===== config.mk =====
export PLATFORM = asap7
export DESIGN_NAME = lcd_refresh_ctrl_flat
export DESIGN_NICKNAME = d
export VERILOG_FILES = /design/src/rtl/lcd_refresh_ctrl_if.sv /design/src/rtl/lcd_refresh_ctrl.sv /design/src/flat_wrapper.sv
export SDC_FILE = /design/constraint.sdc
export NUM_CORES = 1
export LEC_CHECK = 0
export BUFFER_PORTS_ARGS = -buffer_cell BUFx2_ASAP7_75t_R
export CELL_PAD_IN_SITES_DETAIL_PLACEMENT = 0
export CELL_PAD_IN_SITES_GLOBAL_PLACEMENT = 1
export CORE_MARGIN = 1.2
export CORE_UTILIZATION = 51
export CORNER = TC
export CTS_CLUSTER_SIZE = 25
export DETAILED_ROUTE_END_ITERATION = 10
export PLACE_DENSITY = 0.92
export SLEW_MARGIN = 20
export SYNTH_ARGS = -nofsm -noshare
export SYNTH_HDL_FRONTEND = slang
export SYNTH_SLANG_ARGS = --single-unit

===== constraint.sdc =====
# times in ps, capacitances in fF
create_clock -name clk -period 468 [get_ports clk]
set_input_delay 46.8 -clock clk [delete_from_list [all_inputs] [get_ports clk]]
set_output_delay 46.8 -clock clk [all_outputs]
set_load 1 [all_outputs]

===== src/rtl/lcd_refresh_ctrl_if.sv =====
// Purpose : bundles the message-buffer read port and the HD44780 pin bus of the LCD refresher.
// Latency : n/a (wires only); rdata is a zero-latency combinational read of raddr.
// Backpr. : none; the panel is paced purely by fixed cycle timing, there is no handshake.
// Ports   : raddr/rdata = buffer read port; lcd_data/lcd_rs/lcd_rw/lcd_en = panel pins;
//           frame_done = 1-cycle pulse once a full frame has been written.
interface lcd_refresh_ctrl_if;
  logic [4:0] raddr;
  logic [7:0] rdata;
  logic [7:0] lcd_data;
  logic       lcd_rs;
  logic       lcd_rw;
  logic       lcd_en;
  logic       frame_done;

  // master = the refresh controller, slave = buffer + panel side
  modport master (
    output raddr, lcd_data, lcd_rs, lcd_rw, lcd_en, frame_done,
    input  rdata
  );
  modport slave (
    input  raddr, lcd_data, lcd_rs, lcd_rw, lcd_en, frame_done,
    output rdata
  );
endinterface


===== src/rtl/lcd_refresh_ctrl.sv =====
// Purpose : power-up wait + HD44780 init, then endless refresh of a 16x2 panel from a 32-byte buffer.
// Latency : one write = 1 setup + E_HIGH_CYC enable + CHAR_WAIT_CYC (CLEAR_WAIT_CYC after 0x01) cycles.
// Backpr. : none; timing is open-loop, the panel is assumed to keep up with the programmed waits.
// Ports   : clk, rst (async, active-high); bus (master modport): raddr/rdata buffer read,
//           lcd_data/lcd_rs/lcd_rw/lcd_en panel pins, frame_done end-of-frame pulse.
module lcd_refresh_ctrl #(
  parameter int PWRUP_CYC      = 750000,
  parameter int E_HIGH_CYC     = 16,
  parameter int CHAR_WAIT_CYC  = 2500,
  parameter int CLEAR_WAIT_CYC = 82000,
  parameter int REFRESH_CYC    = 500000
) (
  input  logic                 clk,
  input  logic                 rst,
  lcd_refresh_ctrl_if.master   bus
);

  localparam int WAIT_MAX = (CLEAR_WAIT_CYC > CHAR_WAIT_CYC) ? CLEAR_WAIT_CYC : CHAR_WAIT_CYC;
  localparam int PW = (PWRUP_CYC   > 1) ? $clog2(PWRUP_CYC)   : 1;
  localparam int EW = (E_HIGH_CYC  > 1) ? $clog2(E_HIGH_CYC)  : 1;
  localparam int WW = (WAIT_MAX    > 1) ? $clog2(WAIT_MAX)    : 1;
  localparam int RW = (REFRESH_CYC > 1) ? $clog2(REFRESH_CYC) : 1;

  localparam logic [PW-1:0] PWR_LAST = PW'(PWRUP_CYC - 1);
  localparam logic [EW-1:0] EN_LAST  = EW'(E_HIGH_CYC - 1);
  localparam logic [WW-1:0] CHR_LAST = WW'(CHAR_WAIT_CYC - 1);
  localparam logic [WW-1:0] CLR_LAST = WW'(CLEAR_WAIT_CYC - 1);
  localparam logic [RW-1:0] REF_LAST = RW'(REFRESH_CYC - 1);

  typedef enum logic [2:0] {PWRUP, INIT, L1ADDR, L1CHR, L2ADDR, L2CHR, REFR} state_t;
  typedef enum logic [1:0] {PH_SETUP, PH_EN_HI, PH_WAIT} phase_t;

  state_t        state_q, state_d;
  phase_t        phase_q, phase_d;
  logic [3:0]    idx_q, idx_d;
  logic [PW-1:0] pwr_cnt_q, pwr_cnt_d;
  logic [EW-1:0] en_cnt_q, en_cnt_d;
  logic [WW-1:0] wait_cnt_q, wait_cnt_d;
  logic [RW-1:0] refr_cnt_q, refr_cnt_d;
  logic [4:0]    raddr_q, raddr_d;
  logic [7:0]    lcd_data_q, lcd_data_d;
  logic          lcd_rs_q, lcd_rs_d;
  logic          lcd_en_q, lcd_en_d;
  logic          frame_done_q, frame_done_d;

  // {rs, data} for write number i of state s; characters get the digit/space mapping.
  function automatic logic [8:0] write_word(input state_t s, input logic [3:0] i,
                                            input logic [7:0] rd);
    logic [8:0] w;
    w = 9'h000;
    case (s)
      INIT: begin
        case (i)
          4'd0:    w = {1'b0, 8'h38};
          4'd1:    w = {1'b0, 8'h0C};
          4'd2:    w = {1'b0, 8'h01};
          default: w = {1'b0, 8'h06};
        endcase
      end
      L1ADDR: w = {1'b0, 8'h80};
      L2ADDR: w = {1'b0, 8'hC0};
      L1CHR, L2CHR: begin
        if (rd < 8'h0A)      w = {1'b1, rd + 8'h30};
        else if (rd < 8'h20) w = {1'b1, 8'h20};
        else                 w = {1'b1, rd};
      end
      default: w = 9'h000;
    endcase
    return w;
  endfunction

  logic       go;
  state_t     nst;
  logic [3:0] nidx;
  logic       clear_wait;

  always_comb begin
    state_d      = state_q;
    phase_d      = phase_q;
    idx_d        = idx_q;
    pwr_cnt_d    = pwr_cnt_q;
    en_cnt_d     = en_cnt_q;
    wait_cnt_d   = wait_cnt_q;
    refr_cnt_d   = refr_cnt_q;
    raddr_d      = raddr_q;
    lcd_data_d   = lcd_data_q;
    lcd_rs_d     = lcd_rs_q;
    lcd_en_d     = 1'b0;
    frame_done_d = 1'b0;
    go           = 1'b0;
    nst          = state_q;
    nidx         = 4'd0;
    // the clear command needs the long wait; everything else uses the short one
    clear_wait   = !lcd_rs_q && (lcd_data_q == 8'h01);

    case (state_q)
      PWRUP: begin
        if (pwr_cnt_q == PWR_LAST) begin go = 1'b1; nst = INIT; end
        else pwr_cnt_d = pwr_cnt_q + PW'(1);
      end
      REFR: begin
        if (refr_cnt_q == REF_LAST) begin go = 1'b1; nst = L1ADDR; end
        else refr_cnt_d = refr_cnt_q + RW'(1);
      end
      default: begin
        case (phase_q)
          PH_SETUP: begin
            phase_d  = PH_EN_HI;
            en_cnt_d = '0;
            lcd_en_d = 1'b1;
          end
          PH_EN_HI: begin
            if (en_cnt_q == EN_LAST) begin
              phase_d    = PH_WAIT;
              wait_cnt_d = '0;
              // advance the buffer address now so it is settled long before the next SETUP;
              // after the very last character it is cleared on entry to REFR instead
              if (state_q == L1CHR || (state_q == L2CHR && idx_q != 4'd15))
                raddr_d = raddr_q + 5'd1;
            end else begin
              en_cnt_d = en_cnt_q + EW'(1);
              lcd_en_d = 1'b1;
            end
          end
          PH_WAIT: begin
            if (wait_cnt_q == (clear_wait ? CLR_LAST : CHR_LAST)) begin
              go   = 1'b1;
              nidx = idx_q + 4'd1;
              case (state_q)
                INIT:   if (idx_q == 4'd3)  begin nst = L1ADDR; nidx = 4'd0; end
                L1ADDR: begin nst = L1CHR; nidx = 4'd0; end
                L1CHR:  if (idx_q == 4'd15) begin nst = L2ADDR; nidx = 4'd0; end
                L2ADDR: begin nst = L2CHR; nidx = 4'd0; end
                L2CHR: begin
                  if (idx_q == 4'd15) begin
                    go           = 1'b0;
                    state_d      = REFR;
                    refr_cnt_d   = '0;
                    raddr_d      = 5'd0;
                    frame_done_d = 1'b1;
                  end
                end
                default: ;
              endcase
            end else begin
              wait_cnt_d = wait_cnt_q + WW'(1);
            end
          end
          default: phase_d = PH_SETUP;
        endcase
      end
    endcase

    // starting a write: the edge that enters SETUP also registers data/rs
    if (go) begin
      state_d = nst;
      idx_d   = nidx;
      phase_d = PH_SETUP;
      {lcd_rs_d, lcd_data_d} = write_word(nst, nidx, bus.rdata);
    end
  end

  always_ff @(posedge clk or posedge rst) begin
    if (rst) begin
      state_q      <= PWRUP;
      phase_q      <= PH_SETUP;
      idx_q        <= '0;
      pwr_cnt_q    <= '0;
      en_cnt_q     <= '0;
      wait_cnt_q   <= '0;
      refr_cnt_q   <= '0;
      raddr_q      <= '0;
      lcd_data_q   <= '0;
      lcd_rs_q     <= 1'b0;
      lcd_en_q     <= 1'b0;
      frame_done_q <= 1'b0;
    end else begin
      state_q      <= state_d;
      phase_q      <= phase_d;
      idx_q        <= idx_d;
      pwr_cnt_q    <= pwr_cnt_d;
      en_cnt_q     <= en_cnt_d;
      wait_cnt_q   <= wait_cnt_d;
      refr_cnt_q   <= refr_cnt_d;
      raddr_q      <= raddr_d;
      lcd_data_q   <= lcd_data_d;
      lcd_rs_q     <= lcd_rs_d;
      lcd_en_q     <= lcd_en_d;
      frame_done_q <= frame_done_d;
    end
  end

  assign bus.raddr      = raddr_q;
  assign bus.lcd_data   = lcd_data_q;
  assign bus.lcd_rs     = lcd_rs_q;
  assign bus.lcd_rw     = 1'b0;
  assign bus.lcd_en     = lcd_en_q;
  assign bus.frame_done = frame_done_q;

endmodule

===== src/flat_wrapper.sv =====
// flat-port wrapper written by rule: the top's interface ports become plain ports
module lcd_refresh_ctrl_flat 
#(
  parameter int PWRUP_CYC      = 750000,
  parameter int E_HIGH_CYC     = 16,
  parameter int CHAR_WAIT_CYC  = 2500,
  parameter int CLEAR_WAIT_CYC = 82000,
  parameter int REFRESH_CYC    = 500000
)
  (clk, rst, bus_raddr, bus_lcd_data, bus_lcd_rs, bus_lcd_rw, bus_lcd_en, bus_frame_done, bus_rdata);
  lcd_refresh_ctrl_if bus_i ();
  input  logic clk;
  input  logic rst;
  output wire logic [$bits(bus_i.raddr)-1:0] bus_raddr;
  output wire logic [$bits(bus_i.lcd_data)-1:0] bus_lcd_data;
  output wire logic [$bits(bus_i.lcd_rs)-1:0] bus_lcd_rs;
  output wire logic [$bits(bus_i.lcd_rw)-1:0] bus_lcd_rw;
  output wire logic [$bits(bus_i.lcd_en)-1:0] bus_lcd_en;
  output wire logic [$bits(bus_i.frame_done)-1:0] bus_frame_done;
  input wire logic [$bits(bus_i.rdata)-1:0] bus_rdata;
  assign bus_raddr = bus_i.raddr;
  assign bus_lcd_data = bus_i.lcd_data;
  assign bus_lcd_rs = bus_i.lcd_rs;
  assign bus_lcd_rw = bus_i.lcd_rw;
  assign bus_lcd_en = bus_i.lcd_en;
  assign bus_frame_done = bus_i.frame_done;
  assign bus_i.rdata = bus_rdata;
  lcd_refresh_ctrl #(.PWRUP_CYC(PWRUP_CYC), .E_HIGH_CYC(E_HIGH_CYC), .CHAR_WAIT_CYC(CHAR_WAIT_CYC), .CLEAR_WAIT_CYC(CLEAR_WAIT_CYC), .REFRESH_CYC(REFRESH_CYC)) u_core (.clk(clk), .rst(rst), .bus(bus_i));
endmodule

=== Yosys cells after proc, flatten, opt, wreduce, memory -nomap -nowiden ===
Index checks and enable logic that the tools add are counted.

* Bits in registers: 85
* Input port bits: 10
* Output and inout bits: 17
* Word-level logic and storage cells: 146

* Add/sub/neg operators: 7
* Magnitude comparators: 2
* Eq/ne operators: 34
* Multiplexer cells: 61
* Bitwise logic cells: 3
* Reductions and logical operators: 27

{| class="wikitable"
|+ Operators with widths
! operator !! count
|-
| $mux 19 || 5
|-
| $mux 17 || 3
|-
| $pmux 19 s2 || 1
|-
| $mux 3 || 12
|-
| $pmux 9 s4 || 1
|-
| $pmux 17 s2 || 1
|-
| $mux 5 || 5
|-
| $mux 4 || 6
|-
| $add 20x1->20 const B || 1
|-
| $eq 20x20->1 const B || 1
|-
| $reduce_bool 2->1 || 10
|-
| $add 19x1->19 const B || 1
|-
| $eq 19x19->1 const B || 1
|-
| $pmux 6 s3 || 1
|-
| $add 17x1->17 const B || 1
|-
| $eq 17x17->1 || 1
|-
| $eq 3x3->1 const B || 5
|-
| $ne 2x1->1 const B || 7
|-
| $mux 1 || 13
|-
| $eq 3x2->1 const B || 4
|-
| $pmux 3 s4 || 1
|-
| $pmux 4 s3 || 1
|-
| $pmux 5 s2 || 1
|-
| $mux 9 || 1
|-
| 35 further kinds || 50
|}

=== Depth between registers and ports, before layout ===
Gate-level depths: netlist (run 1).

* Word-level depth: 10
* Gate-level depth with buffers: 10
* Gate-level depth less buffers: 9

=== Worst setup path after synthesis (run 1) ===
Ideal clock, no wire load.

* Path kind: reg-to-reg
* Start: register u_core.pwr_cnt_q[7]
* End: register u_core.pwr_cnt_q[19]
* Setup time: 18.9 ps
* Arrival time: 386.0 ps
* Required time: 449.1 ps
* Path slack: 63.1 ps
* Stages on the path, launching flop included: 9
* Path buffers: 0
* Clock period less this slack: 404.9 ps
* Cells stage by stage: DFFASRHQNx1 -> NOR2x1 -> AND3x1 -> AND2x4 -> OR5x1 -> OR5x1 -> OR3x1 -> OR4x1 -> XOR2x2

* Longest elaborated chain between the ends: 3
* Elaborated cells on any way between the ends: 4
* Classes of those cells: 1 x add/sub; 1 x eq/ne; 1 x bitwise; 1 x reduce/logical

{| class="wikitable"
|+ Ends and longest elaborated chain
! element !! RTL line !! source
|-
| start: declaration || lcd_refresh_ctrl.sv:36 || <nowiki>logic [PW-1:0] pwr_cnt_q, pwr_cnt_d;</nowiki>
|-
| start signal: assignment || lcd_refresh_ctrl.sv:181 || <nowiki>pwr_cnt_q <= pwr_cnt_d;</nowiki>
|-
| branches (longest 3 deep; another with $add 20x1->20) || -- ||
|}

Several ways; the timed one is not identified.
A chain may end at the register's enable or synchronous reset.

=== Worst setup path in the final report (run 1) ===
* Start: register u_core.pwr_cnt_q[11]
* End: register u_core.pwr_cnt_q[19]

The elaborated chain is that of the path after synthesis.

==> flow_summary.html, run 1 <==
<table>
<tr><th>Metric</th><th>Value</th></tr>
<tr><th colspan="2">STA</th></tr>
<tr><td>Final number of hold-violating endpoints</td><td>0</td></tr>
<tr><td>Worst setup margin</td><td>35.9 ps</td></tr>
<tr><td>Max-slew headroom at the worst pin</td><td>between 20% and 30%</td></tr>
<tr><td>Period utilisation layout</td><td>between 90% and 100%</td></tr>
<tr><td>Post-Route Skew</td><td>4.19 ps</td></tr>
<tr><td>Least-Margin Pin Slew</td><td>roughly 230 ps</td></tr>
<tr><td>Total count of max-transition violations in the final report</td><td>0</td></tr>
<tr><td>RSZ-0062 raised after global routing</td><td>no</td></tr>
<tr><td>Max Freq</td><td>2310 MHz</td></tr>
<tr><td>Setup TNS Final</td><td>0 ps</td></tr>
<tr><td>Final setup violation count</td><td>0</td></tr>
<tr><td>Min Tclk post-route</td><td>432 ps</td></tr>
<tr><td>WHS</td><td>approximately 18 ps</td></tr>
<tr><th colspan="2">Power</th></tr>
<tr><td>Part of the power in registers</td><td>42.0%</td></tr>
<tr><td>Pwr Density</td><td>3370 nW/um^2</td></tr>
<tr><td>Clock network power share</td><td>a little over half</td></tr>
<tr><td>Comb power frac</td><td>4.7%</td></tr>
<tr><td>Tot Pwr</td><td>0.279 mW</td></tr>
<tr><td>P_int</td><td>0.198 mW</td></tr>
<tr><td>Maximum vdd ir drop</td><td>approximately 2.0 mV</td></tr>
<tr><td>Switch share</td><td>29.1%</td></tr>
<tr><td>Reported net switching power</td><td>roughly 0.081 mW</td></tr>
<tr><td>Total leakage power</td><td>approximately 65 nW</td></tr>
<tr><th colspan="2">CTS</th></tr>
<tr><td>Hold_buf cts</td><td>2</td></tr>
<tr><td>Number of buffers inserted to repair setup after CTS</td><td>0</td></tr>
<tr><td>Bufs on Longest Clock Path</td><td>2</td></tr>
<tr><td>Insertion delay to the later sink of the worst-skew pair</td><td>65 ps</td></tr>
<tr><td># resized after CTS</td><td>0</td></tr>
<tr><td>H-tree levels</td><td>3</td></tr>
<tr><td>TritonCTS clock tree</td><td>done</td></tr>
<tr><td>Total clock buffers created by CTS</td><td>9</td></tr>
<tr><td>Clock transition time at the flip-flop clock pins of the worst setup and hold paths</td><td>about 25 ps</td></tr>
<tr><td>Root Buffer</td><td>BUFx4_ASAP7_75t_R</td></tr>
<tr><td>Sinks on Clock Net</td><td>85</td></tr>
<tr><th colspan="2">Status</th></tr>
<tr><td>Result of the run</td><td>finished, final reports clean</td></tr>
<tr><th colspan="2">Yosys</th></tr>
<tr><td>Synth Register Bits</td><td>85</td></tr>
<tr><td>Adder and majority gate portion of the synthesized area</td><td>0%</td></tr>
<tr><td>Average cell area after synthesis</td><td>0.146 sq um</td></tr>
<tr><td>Cells after Synth</td><td>499</td></tr>
<tr><td>Number of distinct standard cells referenced by the synthesized netlist</td><td>39</td></tr>
<tr><td>Post-synth design cell area</td><td>72.8 sq um</td></tr>
<tr><td>Fraction of synthesized cell area in xor and xnor cells</td><td>7.31%</td></tr>
<tr><td>Simple-gate area share of the yosys netlist</td><td>29.8%</td></tr>
<tr><td>Synthesized-area fraction occupied by ao, oa, aoi and oai cells</td><td>13.8%</td></tr>
<tr><td>Syn. warnings</td><td>1</td></tr>
<tr><td>Dominant combinational cell family by area after synthesis</td><td>simple AND/OR/NAND/NOR gates</td></tr>
<tr><td>Sequential-to-total area share from yosys stat</td><td>44.3%</td></tr>
<tr><th colspan="2">Route</th></tr>
<tr><td>Total number of vias</td><td>4,877</td></tr>
<tr><td>Number of antenna-violating nets in the routed design</td><td>0</td></tr>
<tr><td>Initial DRC Count</td><td>146</td></tr>
<tr><td>Amount of wire on M3 after detailed routing</td><td>between 600 and 700 um</td></tr>
<tr><td>Post-Route WL</td><td>1240 um</td></tr>
<tr><td>Average via count per standard cell</td><td>just under 7</td></tr>
<tr><td>Detailed-routing wirelength on M2</td><td>492 um</td></tr>
<tr><td>DRC violations left</td><td>0</td></tr>
<tr><td>M4 Routed Length</td><td>between 80 and 90 um</td></tr>
<tr><td>Mean routed wirelength per cell</td><td>~1.8 um</td></tr>
<tr><td>Detailed-routing iteration count for the pre-antenna-repair pass</td><td>4</td></tr>
<tr><th colspan="2">Die</th></tr>
<tr><td>Core box area</td><td>138 sq um</td></tr>
<tr><td>Die width</td><td>14.3 um</td></tr>
<tr><td>Number of placement rows</td><td>43</td></tr>
<tr><td>Effective utilization at floorplan</td><td>52.7%</td></tr>
<tr><td>Top-level port count</td><td>27</td></tr>
<tr><td>Die height</td><td>around 14 um</td></tr>
<tr><td>Full die area</td><td>roughly 200 sq um</td></tr>
<tr><th colspan="2">Critical path</th></tr>
<tr><td>Cell repeated most along the worst path</td><td>OR5x1_ASAP7_75t_R</td></tr>
<tr><td>Data required time of the worst path</td><td>516 ps</td></tr>
<tr><td>Endpoint kind of the worst setup timing path</td><td>flop</td></tr>
<tr><td>Maximum fanout along the worst path</td><td>5</td></tr>
<tr><td>Critical Path Slowest Stage Cell</td><td>DFFASRHQNx1_ASAP7_75t_R</td></tr>
<tr><td>Ordered list of cells on the worst path</td><td>AND4x1 &gt; AND3x1 &gt; AND2x4 &gt; OR5x1 &gt; OR5x1 &gt; OR3x1 &gt; OR4x1 &gt; XOR2x2</td></tr>
<tr><td>Data arrival time of the critical path</td><td>~480 ps</td></tr>
<tr><td>Nature of the critical path startpoint</td><td>flop</td></tr>
<tr><td>Critical path's largest stage delay</td><td>77 ps</td></tr>
<tr><td>Critical path class</td><td>reg2reg</td></tr>
<tr><th colspan="2">Cells and area</th></tr>
<tr><td>Finished Cell Area</td><td>82.6 sq um</td></tr>
<tr><td>Signed area change from the synthesized netlist to the final layout</td><td>13.6%</td></tr>
<tr><td>Nets@finish</td><td>626</td></tr>
<tr><td>Share of cells above drive strength 1</td><td>27.3%</td></tr>
<tr><td>Antenna cells</td><td>0</td></tr>
<tr><th colspan="2">Worst hold path</th></tr>
<tr><td>Worst hold-check path type</td><td>in2reg</td></tr>
<tr><th colspan="2">Place</th></tr>
<tr><td>Post-Place Cell Area</td><td>about 80 sq um</td></tr>
<tr><td>Hpwl dp</td><td>940 um</td></tr>
<tr><td>IO buf count</td><td>25</td></tr>
<tr><td>Final GP Congestion</td><td>0.531</td></tr>
<tr><td>Post-placement setup slack</td><td>about 44 ps</td></tr>
<tr><th colspan="2">Global routing</th></tr>
<tr><td>Overflow after GRT</td><td>0</td></tr>
<tr><td>Maximum number of pins on one net before global-route repair</td><td>52</td></tr>
<tr><td>First-pass GRT wire length</td><td>roughly 2100 um</td></tr>
<tr><td>Via count of the first global-routing pass</td><td>4,587</td></tr>
<tr><td>All-Layer GR Usage</td><td>7.61%</td></tr>
<tr><th colspan="2">Run</th></tr>
<tr><td>Max-cap violations</td><td>0</td></tr>
</table>
==> final cells by class <==
class | count | area, sq um
Clock buffer | 14 | 1.91
Tap cell | 86 | 2.51
Multi-Input combinational cell | 348 | 37.0
Clock inverter | 1 | 0.0875
Fill cell | 699 | 55.3
Inverter | 48 | 2.13
Tie cell | 86 | 3.76
Timing Repair Buffer | 38 | 2.96
Sequential cell | 85 | 32.2
==> cells in the mapped netlist <==
cell type / instances / area (sq um)
DFFASRHQNx1_ASAP7_75t_R: 85 / 32.2
INVx1_ASAP7_75t_R: 47 / 2.06
AND2x2_ASAP7_75t_R: 37 / 3.24
OR3x1_ASAP7_75t_R: 32 / 2.80
AND3x1_ASAP7_75t_R: 30 / 2.62
NOR2x1_ASAP7_75t_R: 30 / 2.62
AO21x1_ASAP7_75t_R: 28 / 2.45
NAND2x1_ASAP7_75t_R: 23 / 2.01
XOR2x2_ASAP7_75t_R: 20 / 3.21
OAI21x1_ASAP7_75t_R: 19 / 2.22
AND4x1_ASAP7_75t_R: 16 / 1.63
OA21x2_ASAP7_75t_R: 16 / 1.63
OR2x2_ASAP7_75t_R: 16 / 1.40
OR4x1_ASAP7_75t_R: 13 / 1.33
BUFx2_ASAP7_75t_R: 12 / 0.875
AND5x1_ASAP7_75t_R: 11 / 1.28
XNOR2x2_ASAP7_75t_R: 11 / 1.76
OR5x1_ASAP7_75t_R: 10 / 1.17
AOI21x1_ASAP7_75t_R: 8 / 0.933
OA211x2_ASAP7_75t_R: 5 / 0.583
AO211x2_ASAP7_75t_R: 4 / 0.933
BUFx3_ASAP7_75t_R: 3 / 0.262
NAND3x1_ASAP7_75t_R: 3 / 0.481
NOR3x1_ASAP7_75t_R: 3 / 0.481
AND2x4_ASAP7_75t_R: 2 / 0.292
XNOR2x1_ASAP7_75t_R: 2 / 0.350
AND5x2_ASAP7_75t_R: 1 / 0.292
AO221x1_ASAP7_75t_R: 1 / 0.146
AO22x1_ASAP7_75t_R: 1 / 0.131
AO31x2_ASAP7_75t_R: 1 / 0.233
AOI211x1_ASAP7_75t_R: 1 / 0.175
AOI221x1_ASAP7_75t_R: 1 / 0.204
AOI22x1_ASAP7_75t_R: 1 / 0.146
BUFx6f_ASAP7_75t_R: 1 / 0.146
INVx2_ASAP7_75t_R: 1 / 0.0583
OA22x2_ASAP7_75t_R: 1 / 0.146
OAI22x1_ASAP7_75t_R: 1 / 0.146
TIEHIx1_ASAP7_75t_R: 1 / 0.0437
TIELOx1_ASAP7_75t_R: 1 / 0.0437
==> cells by family after synthesis <==
logic type	count (synthesis)
AOI/OAI and AO/OA	88
DFF	85
other	2
buffers and inverters	64
and+or+nand+nor	227
xor gates and xnor gates	33
==> critical path, delay by kind of cell, from the launching register on <==
| kind | cells | cell delay (ps) |
|---|---|---|
| DFF | 1 | 77 |
| xor gates and xnor gates | 1 | 37 |
| and+or+nand+nor | 7 | 300 |
==> final timing paths <==
path	from	end	slack, ps	cells past startpoint
max	u_core.pwr_cnt_q[11]$_DFFE_PP0P_	u_core.pwr_cnt_q[19]$_DFFE_PP0P_	36	8
min	bus_rdata[2]	u_core.bus.lcd_data[2]$_DFFE_PP0P_	18	3
max reg2reg	u_core.pwr_cnt_q[11]$_DFFE_PP0P_	u_core.pwr_cnt_q[19]$_DFFE_PP0P_	36	8
min reg2reg	u_core.pwr_cnt_q[3]$_DFFE_PP0P_	u_core.pwr_cnt_q[3]$_DFFE_PP0P_	56	1
max in group asynchronous	rst	u_core.bus.raddr[1]$_DFFE_PP0P_	322	3
min in group asynchronous	rst	u_core.en_cnt_q[2]$_DFFE_PP0P_	31	2
==> cells in the final DEF (no fill, tap or decap), types with 2 or more instances in the layout <==
cell and count:
DFFASRHQNx1_ASAP7_75t_R 85, TIEHIx1_ASAP7_75t_R 85, INVx1_ASAP7_75t_R 46, AND2x2_ASAP7_75t_R 37
OR3x1_ASAP7_75t_R 32, AND3x1_ASAP7_75t_R 30, NOR2x1_ASAP7_75t_R 30, BUFx2_ASAP7_75t_R 29
AO21x1_ASAP7_75t_R 28, NAND2x1_ASAP7_75t_R 23, XOR2x2_ASAP7_75t_R 20, OAI21x1_ASAP7_75t_R 19
OR2x2_ASAP7_75t_R 16, AND4x1_ASAP7_75t_R 16, OA21x2_ASAP7_75t_R 16, OR4x1_ASAP7_75t_R 13
AND5x1_ASAP7_75t_R 11, XNOR2x2_ASAP7_75t_R 11, OR5x1_ASAP7_75t_R 10, BUFx4_ASAP7_75t_R 9
AOI21x1_ASAP7_75t_R 8, BUFx3_ASAP7_75t_R 8, OA211x2_ASAP7_75t_R 5, AO211x2_ASAP7_75t_R 4
BUFx10_ASAP7_75t_R 4, NOR3x1_ASAP7_75t_R 3, NAND3x1_ASAP7_75t_R 3, AND2x4_ASAP7_75t_R 2
INVx2_ASAP7_75t_R 2, XNOR2x1_ASAP7_75t_R 2
==> sequential cells by signal, indices dropped and copies added, names as in the netlist <==
register               count
u_core.en_cnt_q            4
u_core.pwr_cnt_q          20
u_core.state_q             3
u_core.idx_q               4
u_core.wait_cnt_q         17
u_core.bus.lcd_data        8
u_core.phase_q             2
u_core.bus.lcd_rs          1
u_core.bus.raddr           5
u_core.bus.lcd_en          1
u_core.refr_cnt_q         19
u_core.bus.frame_done      1
==> power groups by stage <==
| stage | Sequential (mW) | Clock, mW | Combinational [mW] |
|---|---|---|---|
| 6_report | 0.117 | 0.149 | 0.0130 |
| 3_5_place_dp | 0.121 | 0 | 0.0122 |
| 4_1_cts | 0.117 | 0.152 | 0.0125 |
| 5_1_grt | 0.117 | 0.158 | 0.0141 |
| 3_3_place_gp | 0.121 | 0 | 0.0122 |
| 2_1_floorplan | 0.121 | 0 | 0.00927 |
==> stage by stage <==
step	instances	util (%)
after floorplan	583	-
after global placement	687	58.2
after detailed placement	687	58.2
after CTS	704	59.8
after global routing	706	59.9
final	706	59.9
==> metal layers <==
metal | vias to the layer above | track usage (%) | part of all wire (%)
M7 | - | 0 | 0
M6 | 0 | 0 | 0
M1 | 1877 | - | -
M4 | 23 | 1.76 | 6.8
M5 | 0 | 2.35 | 2.1
M3 | 228 | 15.7 | 51
M2 | 2749 | 17.3 | 40
Note: power is estimated with default switching activity, not from simulation.
==> inputs of run 2 (changes only) <==
- RECOVER_POWER: unset -> 100
==> flow_summary.html, run 2 (same netlist as run 1, synthesis figures left out) <==
<table>
<tr><th>Metric</th><th>Value</th></tr>
<tr><th colspan="2">Critical path</th></tr>
<tr><td>Endpoint kind of the worst setup timing path</td><td>flop</td></tr>
<tr><td>Data required time of the worst path</td><td>516 ps (about the same)</td></tr>
<tr><td>Depth of the most critical reg-to-reg path</td><td>8 (unchanged)</td></tr>
<tr><td>Maximum fanout along the worst path</td><td>5 (unchanged)</td></tr>
<tr><td>Reg-to-reg critical path endpoint</td><td>u_core.pwr_cnt_q[19]$_DFFE_PP0P_</td></tr>
<tr><td>Data arrival time of the critical path</td><td>480 ps (about the same)</td></tr>
<tr><td>Worst R2R Setup Slack</td><td>36 ps (about the same)</td></tr>
<tr><td>Source of the worst register-to-register timing path</td><td>u_core.pwr_cnt_q[11]$_DFFE_PP0P_</td></tr>
<tr><td>Critical path class</td><td>reg2reg</td></tr>
<tr><td>Nature of the critical path startpoint</td><td>flop</td></tr>
<tr><th colspan="2">Route</th></tr>
<tr><td>M4 Routed Length</td><td>88 um (+3.5%)</td></tr>
<tr><td>Post-Route WL</td><td>1250 um (+0.32%)</td></tr>
<tr><td>Average via count per standard cell</td><td>6.95 (+0.55%)</td></tr>
<tr><td>Mean routed wirelength per cell</td><td>1.76 um (+0.32%)</td></tr>
<tr><td>Initial DRC Count</td><td>149 (+2.1%)</td></tr>
<tr><td>Amount of wire on M3 after detailed routing</td><td>638 um (unchanged)</td></tr>
<tr><td>Detailed-routing iteration count for the pre-antenna-repair pass</td><td>4 (unchanged)</td></tr>
<tr><td>DRC violations left</td><td>0 (unchanged)</td></tr>
<tr><td>Total number of vias</td><td>4,904 (+0.55%)</td></tr>
<tr><td>Number of antenna-violating nets in the routed design</td><td>0 (unchanged)</td></tr>
<tr><td>Detailed-routing wirelength on M2</td><td>492 um (unchanged)</td></tr>
<tr><th colspan="2">Cells and area</th></tr>
<tr><td>Antenna cells</td><td>0 (unchanged)</td></tr>
<tr><td>Multi-input combinational cell area</td><td>37.0 sq um (unchanged)</td></tr>
<tr><td>Signed area change from the synthesized netlist to the final layout</td><td>13.4%</td></tr>
<tr><td>Share of cells above drive strength 1</td><td>26.9% (-0.32 points)</td></tr>
<tr><td>Core Util, Final</td><td>59.8% (-0.11 points)</td></tr>
<tr><td>Most frequent cells in the layout</td><td>DFFASRHQNx1_ASAP7_75t_R (85), TIEHIx1_ASAP7_75t_R (85), INVx1_ASAP7_75t_R (48)</td></tr>
<tr><td>Nets@finish</td><td>626 (unchanged)</td></tr>
<tr><td>Largest regs</td><td>u_core.pwr_cnt_q: 20 flops, u_core.refr_cnt_q: 19 flops, u_core.wait_cnt_q: 17 flops</td></tr>
<tr><td>Final non-filler cell total</td><td>706 (unchanged)</td></tr>
<tr><td>Area of all sequential standard cells</td><td>32.2 sq um (unchanged)</td></tr>
<tr><td>Most flop-heavy register</td><td>u_core.pwr_cnt_q</td></tr>
<tr><td>Max reg flops</td><td>20 (unchanged)</td></tr>
<tr><td>FILL cells</td><td>701 (+0.29%)</td></tr>
<tr><th colspan="2">Power</th></tr>
<tr><td>Total leakage power</td><td>65.0 nW (-0.63%)</td></tr>
<tr><td>Clock network power share</td><td>53.5% (about the same)</td></tr>
<tr><td>Switch share</td><td>29.2% (+0.081 points)</td></tr>
<tr><td>Maximum vdd ir drop</td><td>2.00 mV (-0.35%)</td></tr>
<tr><td>Pwr Density</td><td>3380 nW/um^2 (+0.19%)</td></tr>
<tr><td>Reported net switching power</td><td>0.0813 mW (+0.29%)</td></tr>
<tr><td>P_int</td><td>0.197 mW (-0.11%)</td></tr>
<tr><td>Comb power frac</td><td>4.6% (about the same)</td></tr>
<tr><td>Part of the power in registers</td><td>42.0% (about the same)</td></tr>
<tr><th colspan="2">Global routing</th></tr>
<tr><td>First-pass GRT wire length</td><td>2100 um (unchanged)</td></tr>
<tr><td>Maximum number of pins on one net before global-route repair</td><td>52 (unchanged)</td></tr>
<tr><td>All-Layer GR Usage</td><td>7.61% (unchanged)</td></tr>
<tr><td>Overflow after GRT</td><td>0 (unchanged)</td></tr>
<tr><td>Via count of the first global-routing pass</td><td>4,587 (unchanged)</td></tr>
<tr><th colspan="2">Place</th></tr>
<tr><td>Final GP Congestion</td><td>0.531 (unchanged)</td></tr>
<tr><td>Post-placement setup slack</td><td>44.0 ps (unchanged)</td></tr>
<tr><td>Number of instances in the placed design</td><td>687 (unchanged)</td></tr>
<tr><td>IO buf count</td><td>25 (unchanged)</td></tr>
<tr><td>Hpwl dp</td><td>940 um (unchanged)</td></tr>
<tr><th colspan="2">STA</th></tr>
<tr><td>Setup TNS Final</td><td>0 ps (unchanged)</td></tr>
<tr><td>Post-Route Skew</td><td>4.20 ps (+0.00573 ps)</td></tr>
<tr><td>Max Freq</td><td>2310 MHz (about the same)</td></tr>
<tr><td>Least-Margin Pin Slew</td><td>437 ps (+207 ps)</td></tr>
<tr><td>Period utilisation layout</td><td>92.4% (about the same)</td></tr>
<tr><td>RSZ-0062 raised after global routing</td><td>no</td></tr>
<tr><td>Final number of hold-violating endpoints</td><td>0 (unchanged)</td></tr>
<tr><td>Worst setup margin</td><td>35.7 ps (-0.201 ps)</td></tr>
<tr><td>Min Tclk post-route</td><td>432 ps (+0.201 ps)</td></tr>
<tr><td>Total count of max-transition violations in the final report</td><td>52 (+52)</td></tr>
<tr><td>Final setup violation count</td><td>0 (unchanged)</td></tr>
<tr><td>Max-slew headroom at the worst pin</td><td>-36.6% (-65 points)</td></tr>
<tr><th colspan="2">Die</th></tr>
<tr><td>Number of placement rows</td><td>43 (unchanged)</td></tr>
<tr><td>Core box area</td><td>138 sq um (unchanged)</td></tr>
<tr><td>Die width</td><td>14.3 um (unchanged)</td></tr>
<tr><td>Die height</td><td>14.3 um (unchanged)</td></tr>
<tr><td>Effective utilization at floorplan</td><td>52.7% (unchanged)</td></tr>
<tr><td>Top-level port count</td><td>27 (unchanged)</td></tr>
<tr><td>Full die area</td><td>206 sq um (unchanged)</td></tr>
<tr><th colspan="2">Worst hold path</th></tr>
<tr><td>Terminating pin of the worst hold path</td><td>u_core.bus.lcd_data[2]$_DFFE_PP0P_</td></tr>
<tr><td>Hold_sp</td><td>bus_rdata[2]</td></tr>
<tr><td>Worst hold-check path type</td><td>in2reg</td></tr>
<tr><td>Count of cells along the worst hold path</td><td>3 (unchanged)</td></tr>
<tr><th colspan="2">CTS</th></tr>
<tr><td># resized after CTS</td><td>0 (unchanged)</td></tr>
<tr><td>TritonCTS clock tree</td><td>done</td></tr>
<tr><td>Total clock buffers created by CTS</td><td>9 (unchanged)</td></tr>
<tr><td>H-tree levels</td><td>3 (unchanged)</td></tr>
<tr><td>Number of buffers inserted to repair setup after CTS</td><td>0 (unchanged)</td></tr>
<tr><td>Sinks on Clock Net</td><td>85 (unchanged)</td></tr>
<tr><td>Insertion delay to the later sink of the worst-skew pair</td><td>65 ps (about the same)</td></tr>
<tr><td>Bufs on Longest Clock Path</td><td>2 (unchanged)</td></tr>
<tr><td>Root Buffer</td><td>BUFx4_ASAP7_75t_R</td></tr>
<tr><td>Clock transition time at the flip-flop clock pins of the worst setup and hold paths</td><td>25 ps (about the same)</td></tr>
<tr><th colspan="2">Run</th></tr>
<tr><td>Max-cap violations</td><td>1 (+1)</td></tr>
<tr><th colspan="2">Status</th></tr>
<tr><td>Result of the run</td><td>finished, violations left</td></tr>
<tr><td>Violations in the final reports</td><td>max-capacitance violations, max-slew violations</td></tr>
</table>
run 2: changes by cell type in the layout (fill, tap and decap cells not counted):
| cell | change |
|---|---|
| BUFx3_ASAP7_75t_R | -3 |
| INVx2_ASAP7_75t_R | -2 |
| BUFx2_ASAP7_75t_R | +4 |
| INVx1_ASAP7_75t_R | +2 |
| BUFx6f_ASAP7_75t_R | -1 |
run 2: through the flow:
stage          hold slack (ps)  power (mW)  area, sq um
6_report                  16.8       0.279         82.5
5_1_grt                   13.7       0.289         82.5
4_1_cts                   1.56       0.281         82.5
3_5_place_dp              57.2       0.133         80.3
3_3_place_gp              56.2       0.133         80.3
2_1_floorplan             54.7       0.130         76.4
run 2: worst max-delay path: stages, from the launching register on:
cell and delay (ps):
DFFASRHQNx1_ASAP7_75t_R 77, AND4x1_ASAP7_75t_R 29, AND3x1_ASAP7_75t_R 27, AND2x4_ASAP7_75t_R 27, OR5x1_ASAP7_75t_R 63, OR5x1_ASAP7_75t_R 61
OR3x1_ASAP7_75t_R 45, OR4x1_ASAP7_75t_R 48, XOR2x2_ASAP7_75t_R 37
run 2: cell type report:
type                            count  area share, %
Clock buffer                       14           2.32
Clock inverter                      1          0.106
Inverter                           48           2.55
Multi-Input combinational cell    348           44.9
Sequential cell                    85           39.1
Tap cell                           86           3.04
Tie cell                           86           4.56
Timing Repair Buffer               38           3.45
run 2: what timing repair did:
item	CTS	global route
endpoints found under the hold margin	2	2
hold buffers	2	2
endpoints found under the setup margin	0	0
run 2: layer usage:
layer,up-vias,part of all wire [%],global-route usage [%]
M3,239,51,15.7
M1,1877,-,-
M6,0,0,0
M4,27,7.1,1.76
M2,2761,39,17.3
M7,-,0,0
M5,0,2.2,2.35
run 2: worst max-delay path by stage:
stage	cells past startpoint	to	startpoint	slack, ps
final	8	u_core.pwr_cnt_q[19]$_DFFE_PP0P_	u_core.pwr_cnt_q[11]$_DFFE_PP0P_	36
after floorplan	8	u_core.pwr_cnt_q[19]$_DFFE_PP0P_	u_core.pwr_cnt_q[7]$_DFFE_PP0P_	63
after global routing	8	u_core.pwr_cnt_q[19]$_DFFE_PP0P_	u_core.pwr_cnt_q[16]$_DFFE_PP0P_	27
after global placement	8	u_core.pwr_cnt_q[19]$_DFFE_PP0P_	u_core.pwr_cnt_q[11]$_DFFE_PP0P_	51
after CTS	8	u_core.pwr_cnt_q[19]$_DFFE_PP0P_	u_core.pwr_cnt_q[16]$_DFFE_PP0P_	37
after detailed placement	8	u_core.pwr_cnt_q[19]$_DFFE_PP0P_	u_core.pwr_cnt_q[11]$_DFFE_PP0P_	44
run 2: power groups by stage:
| stage | combinational (mW) | clock (mW) | sequential (mW) |
|---|---|---|---|
| 4_1_cts | 0.0125 | 0.152 | 0.117 |
| 6_report | 0.0127 | 0.149 | 0.117 |
| 3_3_place_gp | 0.0122 | 0 | 0.121 |
| 2_1_floorplan | 0.00927 | 0 | 0.121 |
| 5_1_grt | 0.0138 | 0.158 | 0.117 |
| 3_5_place_dp | 0.0122 | 0 | 0.121 |
==> inputs of run 3 (changes only) <==
- CORE_UTILIZATION: 51 -> 30
- PLACE_DENSITY: 0.92 -> 0.63
==> flow_summary.html, run 3 (same netlist as run 1, synthesis figures left out) <==
<table>
<tr><th>Metric</th><th>Value</th></tr>
<tr><th colspan="2">Critical path</th></tr>
<tr><td>Worst R2R Setup Slack</td><td>34 ps (-2 ps)</td></tr>
<tr><td>Reg-to-reg critical path endpoint</td><td>u_core.bus.lcd_data[4]$_DFFE_PP0P_</td></tr>
<tr><td>Data arrival time of the critical path</td><td>489 ps (+9 ps)</td></tr>
<tr><td>Critical Path Slowest Stage Cell</td><td>DFFASRHQNx1_ASAP7_75t_R</td></tr>
<tr><td>Ordered list of cells on the worst path</td><td>AND2x2 &gt; AND5x1 &gt; OR5x1 &gt; AOI21x1 &gt; AO21x1 &gt; BUFx2 &gt; AND4x1 &gt; AO211x2</td></tr>
<tr><td>Depth of the most critical reg-to-reg path</td><td>8 (unchanged)</td></tr>
<tr><td>Source of the worst register-to-register timing path</td><td>u_core.bus.lcd_data[3]$_DFFE_PP0P_</td></tr>
<tr><td>Nature of the critical path startpoint</td><td>flop</td></tr>
<tr><td>Critical path's largest stage delay</td><td>75 ps (-2 ps)</td></tr>
<tr><td>Endpoint kind of the worst setup timing path</td><td>flop</td></tr>
<tr><td>Maximum fanout along the worst path</td><td>18 (+13)</td></tr>
<tr><td>End point of the critical path</td><td>u_core.bus.lcd_data[4]$_DFFE_PP0P_</td></tr>
<tr><td>Crit path from</td><td>u_core.bus.lcd_data[3]$_DFFE_PP0P_</td></tr>
<tr><td>Data required time of the worst path</td><td>523 ps (+7 ps)</td></tr>
<tr><td>Critical path class</td><td>reg2reg</td></tr>
<tr><th colspan="2">Cells and area</th></tr>
<tr><td>Share of cells above drive strength 1</td><td>27.1% (+0.12 points)</td></tr>
<tr><td>FILL cells</td><td>1,135 (+62%)</td></tr>
<tr><td>Largest regs</td><td>u_core.pwr_cnt_q: 20 flops, u_core.refr_cnt_q: 19 flops, u_core.wait_cnt_q: 17 flops</td></tr>
<tr><td>Most frequent cells in the layout</td><td>DFFASRHQNx1_ASAP7_75t_R (85), TIEHIx1_ASAP7_75t_R (85), INVx1_ASAP7_75t_R (48)</td></tr>
<tr><td>Signed area change from the synthesized netlist to the final layout</td><td>14.3%</td></tr>
<tr><td>Most flop-heavy register</td><td>u_core.pwr_cnt_q</td></tr>
<tr><td>Nets@finish</td><td>626 (unchanged)</td></tr>
<tr><td>Max reg flops</td><td>20 (unchanged)</td></tr>
<tr><td>Antenna cells</td><td>0 (unchanged)</td></tr>
<tr><td>Final non-filler cell total</td><td>735 (+4.1%)</td></tr>
<tr><th colspan="2">Worst hold path</th></tr>
<tr><td>Worst hold-check path type</td><td>in2reg</td></tr>
<tr><th colspan="2">STA</th></tr>
<tr><td>Max Freq</td><td>2300 MHz (-0.46%)</td></tr>
<tr><td>Post-Route Skew</td><td>5.79 ps (+1.59 ps)</td></tr>
<tr><td>Least-Margin Pin Slew</td><td>266 ps (-171 ps)</td></tr>
<tr><td>Total count of max-transition violations in the final report</td><td>0 (-100%)</td></tr>
<tr><td>Min Tclk post-route</td><td>434 ps (+1.99 ps)</td></tr>
<tr><td>RSZ-0062 raised after global routing</td><td>no</td></tr>
<tr><td>Setup TNS Final</td><td>0 ps (unchanged)</td></tr>
<tr><td>Period utilisation layout</td><td>92.8% (+0.43 points)</td></tr>
<tr><td>Max-slew headroom at the worst pin</td><td>16.7% (+53 points)</td></tr>
<tr><td>Final setup violation count</td><td>0 (unchanged)</td></tr>
<tr><td>Final number of hold-violating endpoints</td><td>0 (unchanged)</td></tr>
<tr><th colspan="2">Power</th></tr>
<tr><td>Total leakage power</td><td>64.8 nW (-0.41%)</td></tr>
<tr><td>Maximum vdd ir drop</td><td>1.61 mV (-20%)</td></tr>
<tr><td>Pwr Density</td><td>3250 nW/um^2 (-3.8%)</td></tr>
<tr><th colspan="2">Route</th></tr>
<tr><td>Detailed-routing wirelength on M2</td><td>600 um (+22%)</td></tr>
<tr><td>Post-Route WL</td><td>1380 um (+11%)</td></tr>
<tr><td>Detailed-routing iteration count for the pre-antenna-repair pass</td><td>2 (-2)</td></tr>
<tr><td>Total number of vias</td><td>4,851 (-1.1%)</td></tr>
<tr><td>Mean routed wirelength per cell</td><td>1.87 um (+6.2%)</td></tr>
<tr><td>Number of antenna-violating nets in the routed design</td><td>0 (unchanged)</td></tr>
<tr><td>Amount of wire on M3 after detailed routing</td><td>684 um (+7.2%)</td></tr>
<tr><td>M4 Routed Length</td><td>72 um (-18%)</td></tr>
<tr><td>DRC violations left</td><td>0 (unchanged)</td></tr>
<tr><td>Initial DRC Count</td><td>98 (-34%)</td></tr>
<tr><td>Average via count per standard cell</td><td>6.60 (-5.0%)</td></tr>
<tr><th colspan="2">Die</th></tr>
<tr><td>Top-level port count</td><td>27 (unchanged)</td></tr>
<tr><td>Full die area</td><td>323 sq um (+57%)</td></tr>
<tr><td>Die height</td><td>18.0 um (+25%)</td></tr>
<tr><td>Effective utilization at floorplan</td><td>30.5% (-22 points)</td></tr>
<tr><td>Number of placement rows</td><td>57 (+33%)</td></tr>
<tr><td>Core box area</td><td>239 sq um (+73%)</td></tr>
<tr><td>Die width</td><td>18.0 um (+25%)</td></tr>
<tr><th colspan="2">Status</th></tr>
<tr><td>Result of the run</td><td>finished, final reports clean</td></tr>
<tr><th colspan="2">CTS</th></tr>
<tr><td>Bufs on Longest Clock Path</td><td>2 (unchanged)</td></tr>
<tr><td>Insertion delay to the later sink of the worst-skew pair</td><td>67 ps (+2 ps)</td></tr>
<tr><td>Total clock buffers created by CTS</td><td>9 (unchanged)</td></tr>
<tr><td>Clock transition time at the flip-flop clock pins of the worst setup and hold paths</td><td>30 ps (+5 ps)</td></tr>
<tr><td>TritonCTS clock tree</td><td>done</td></tr>
<tr><td>Root Buffer</td><td>BUFx4_ASAP7_75t_R</td></tr>
<tr><td>Sinks on Clock Net</td><td>85 (unchanged)</td></tr>
<tr><td>H-tree levels</td><td>3 (unchanged)</td></tr>
<tr><th colspan="2">Global routing</th></tr>
<tr><td>Overflow after GRT</td><td>0 (unchanged)</td></tr>
<tr><td>Via count of the first global-routing pass</td><td>4,604 (+0.37%)</td></tr>
<tr><td>First-pass GRT wire length</td><td>2260 um (+7.5%)</td></tr>
<tr><td>Maximum number of pins on one net before global-route repair</td><td>55 (+5.8%)</td></tr>
<tr><td>All-Layer GR Usage</td><td>5.36% (-2.3 points)</td></tr>
<tr><th colspan="2">Run</th></tr>
<tr><td>Max-cap violations</td><td>0 (-1)</td></tr>
<tr><th colspan="2">Place</th></tr>
<tr><td>Hpwl dp</td><td>998 um (+6.2%)</td></tr>
<tr><td>IO buf count</td><td>25 (unchanged)</td></tr>
<tr><td>Final GP Congestion</td><td>0.531 (about the same)</td></tr>
<tr><td>Number of instances in the placed design</td><td>715 (+4.1%)</td></tr>
</table>
==> run 3: cell types whose count changed in the layout (fill, tap and decap cells not counted) <==
cell	previous run	this run
BUFx3_ASAP7_75t_R	5	6
BUFx8_ASAP7_75t_R	1	0
INVx6_ASAP7_75t_R	0	2
INVx4_ASAP7_75t_R	1	3
BUFx2_ASAP7_75t_R	33	32
BUFx10_ASAP7_75t_R	4	2
==> run 3: what timing repair did <==
item,CTS,global route
hold buffers,4,0
endpoints found under the hold margin,4,0
setup buffers,0,0
gates resized for setup,0,0
==> run 3: through the flow <==
stage	power, mW	hold slack [ps]	instance area [sq um]	utilization [%]	setup WS (ps)
after global placement	0.133	56.1	81.2	34.0	50.0
after detailed placement	0.133	56.8	81.2	34.0	45.9
final	0.270	14.2	83.1	34.9	33.7
after global routing	0.282	10.1	83.1	34.9	23.9
after CTS	0.275	7.11	83.3	34.9	41.4
after floorplan	0.130	54.7	76.4	-	63.1
==> run 3: layout make-up <==
| cell class | instances | area, sq um | area share, % |
|---|---|---|---|
| Tie cell | 86 | 3.76 | 4.52 |
| Inverter | 48 | 2.10 | 2.53 |
| Timing Repair Buffer | 38 | 2.86 | 3.44 |
| Clock buffer | 11 | 1.33 | 1.60 |
| Clock inverter | 5 | 0.496 | 0.596 |
| Tap cell | 114 | 3.32 | 4.00 |
| Multi-Input combinational cell | 348 | 37.0 | 44.6 |
| Sequential cell | 85 | 32.2 | 38.8 |
==> run 3: worst min path at each step <==
| stage | startpoint | end | slack [ps] | depth (start not counted) |
|---|---|---|---|---|
| floorplan | bus_rdata[1] | u_core.bus.lcd_data[1]$_DFFE_PP0P_ | 55 | 1 |
| global placement | u_core.pwr_cnt_q[3]$_DFFE_PP0P_ | u_core.pwr_cnt_q[3]$_DFFE_PP0P_ | 56 | 1 |
| detailed placement | u_core.pwr_cnt_q[3]$_DFFE_PP0P_ | u_core.pwr_cnt_q[3]$_DFFE_PP0P_ | 57 | 1 |
| CTS | rst | u_core.en_cnt_q[1]$_DFFE_PP0P_ | 7 | 2 |
| global route | bus_rdata[2] | u_core.bus.lcd_data[2]$_DFFE_PP0P_ | 10 | 3 |
| finish | bus_rdata[2] | u_core.bus.lcd_data[2]$_DFFE_PP0P_ | 14 | 3 |
==> run 3: power breakdown <==
part | leakage (nW) | total [mW] | switching [mW] | internal, mW
Sequential | 12.1 | 0.117 | 0 | 0.117
Clock | 2.30 | 0.141 | 0.0821 | 0.0587
Combinational | 50.3 | 0.0128 | 0.0106 | 0.00216
Total | 64.8 | 0.270 | 0.0927 | 0.178
==> run 3: per-layer routing <==
layer | track usage (%) | vias to the layer above | part of all wire [%]
M7 | 0 | - | 0
M6 | 0 | 0 | 0
M5 | 1.20 | 0 | 1.5
M4 | 1.40 | 17 | 5.2
M3 | 10.6 | 164 | 50
M2 | 12.9 | 2793 | 44
M1 | - | 1877 | -
==> run 3: critical path: cells and delay by family (launching register included) <==
family,cells,cell delay [ps]
flops,1,75
compound gates,3,111
simple gates,4,168
buf+inv,1,57
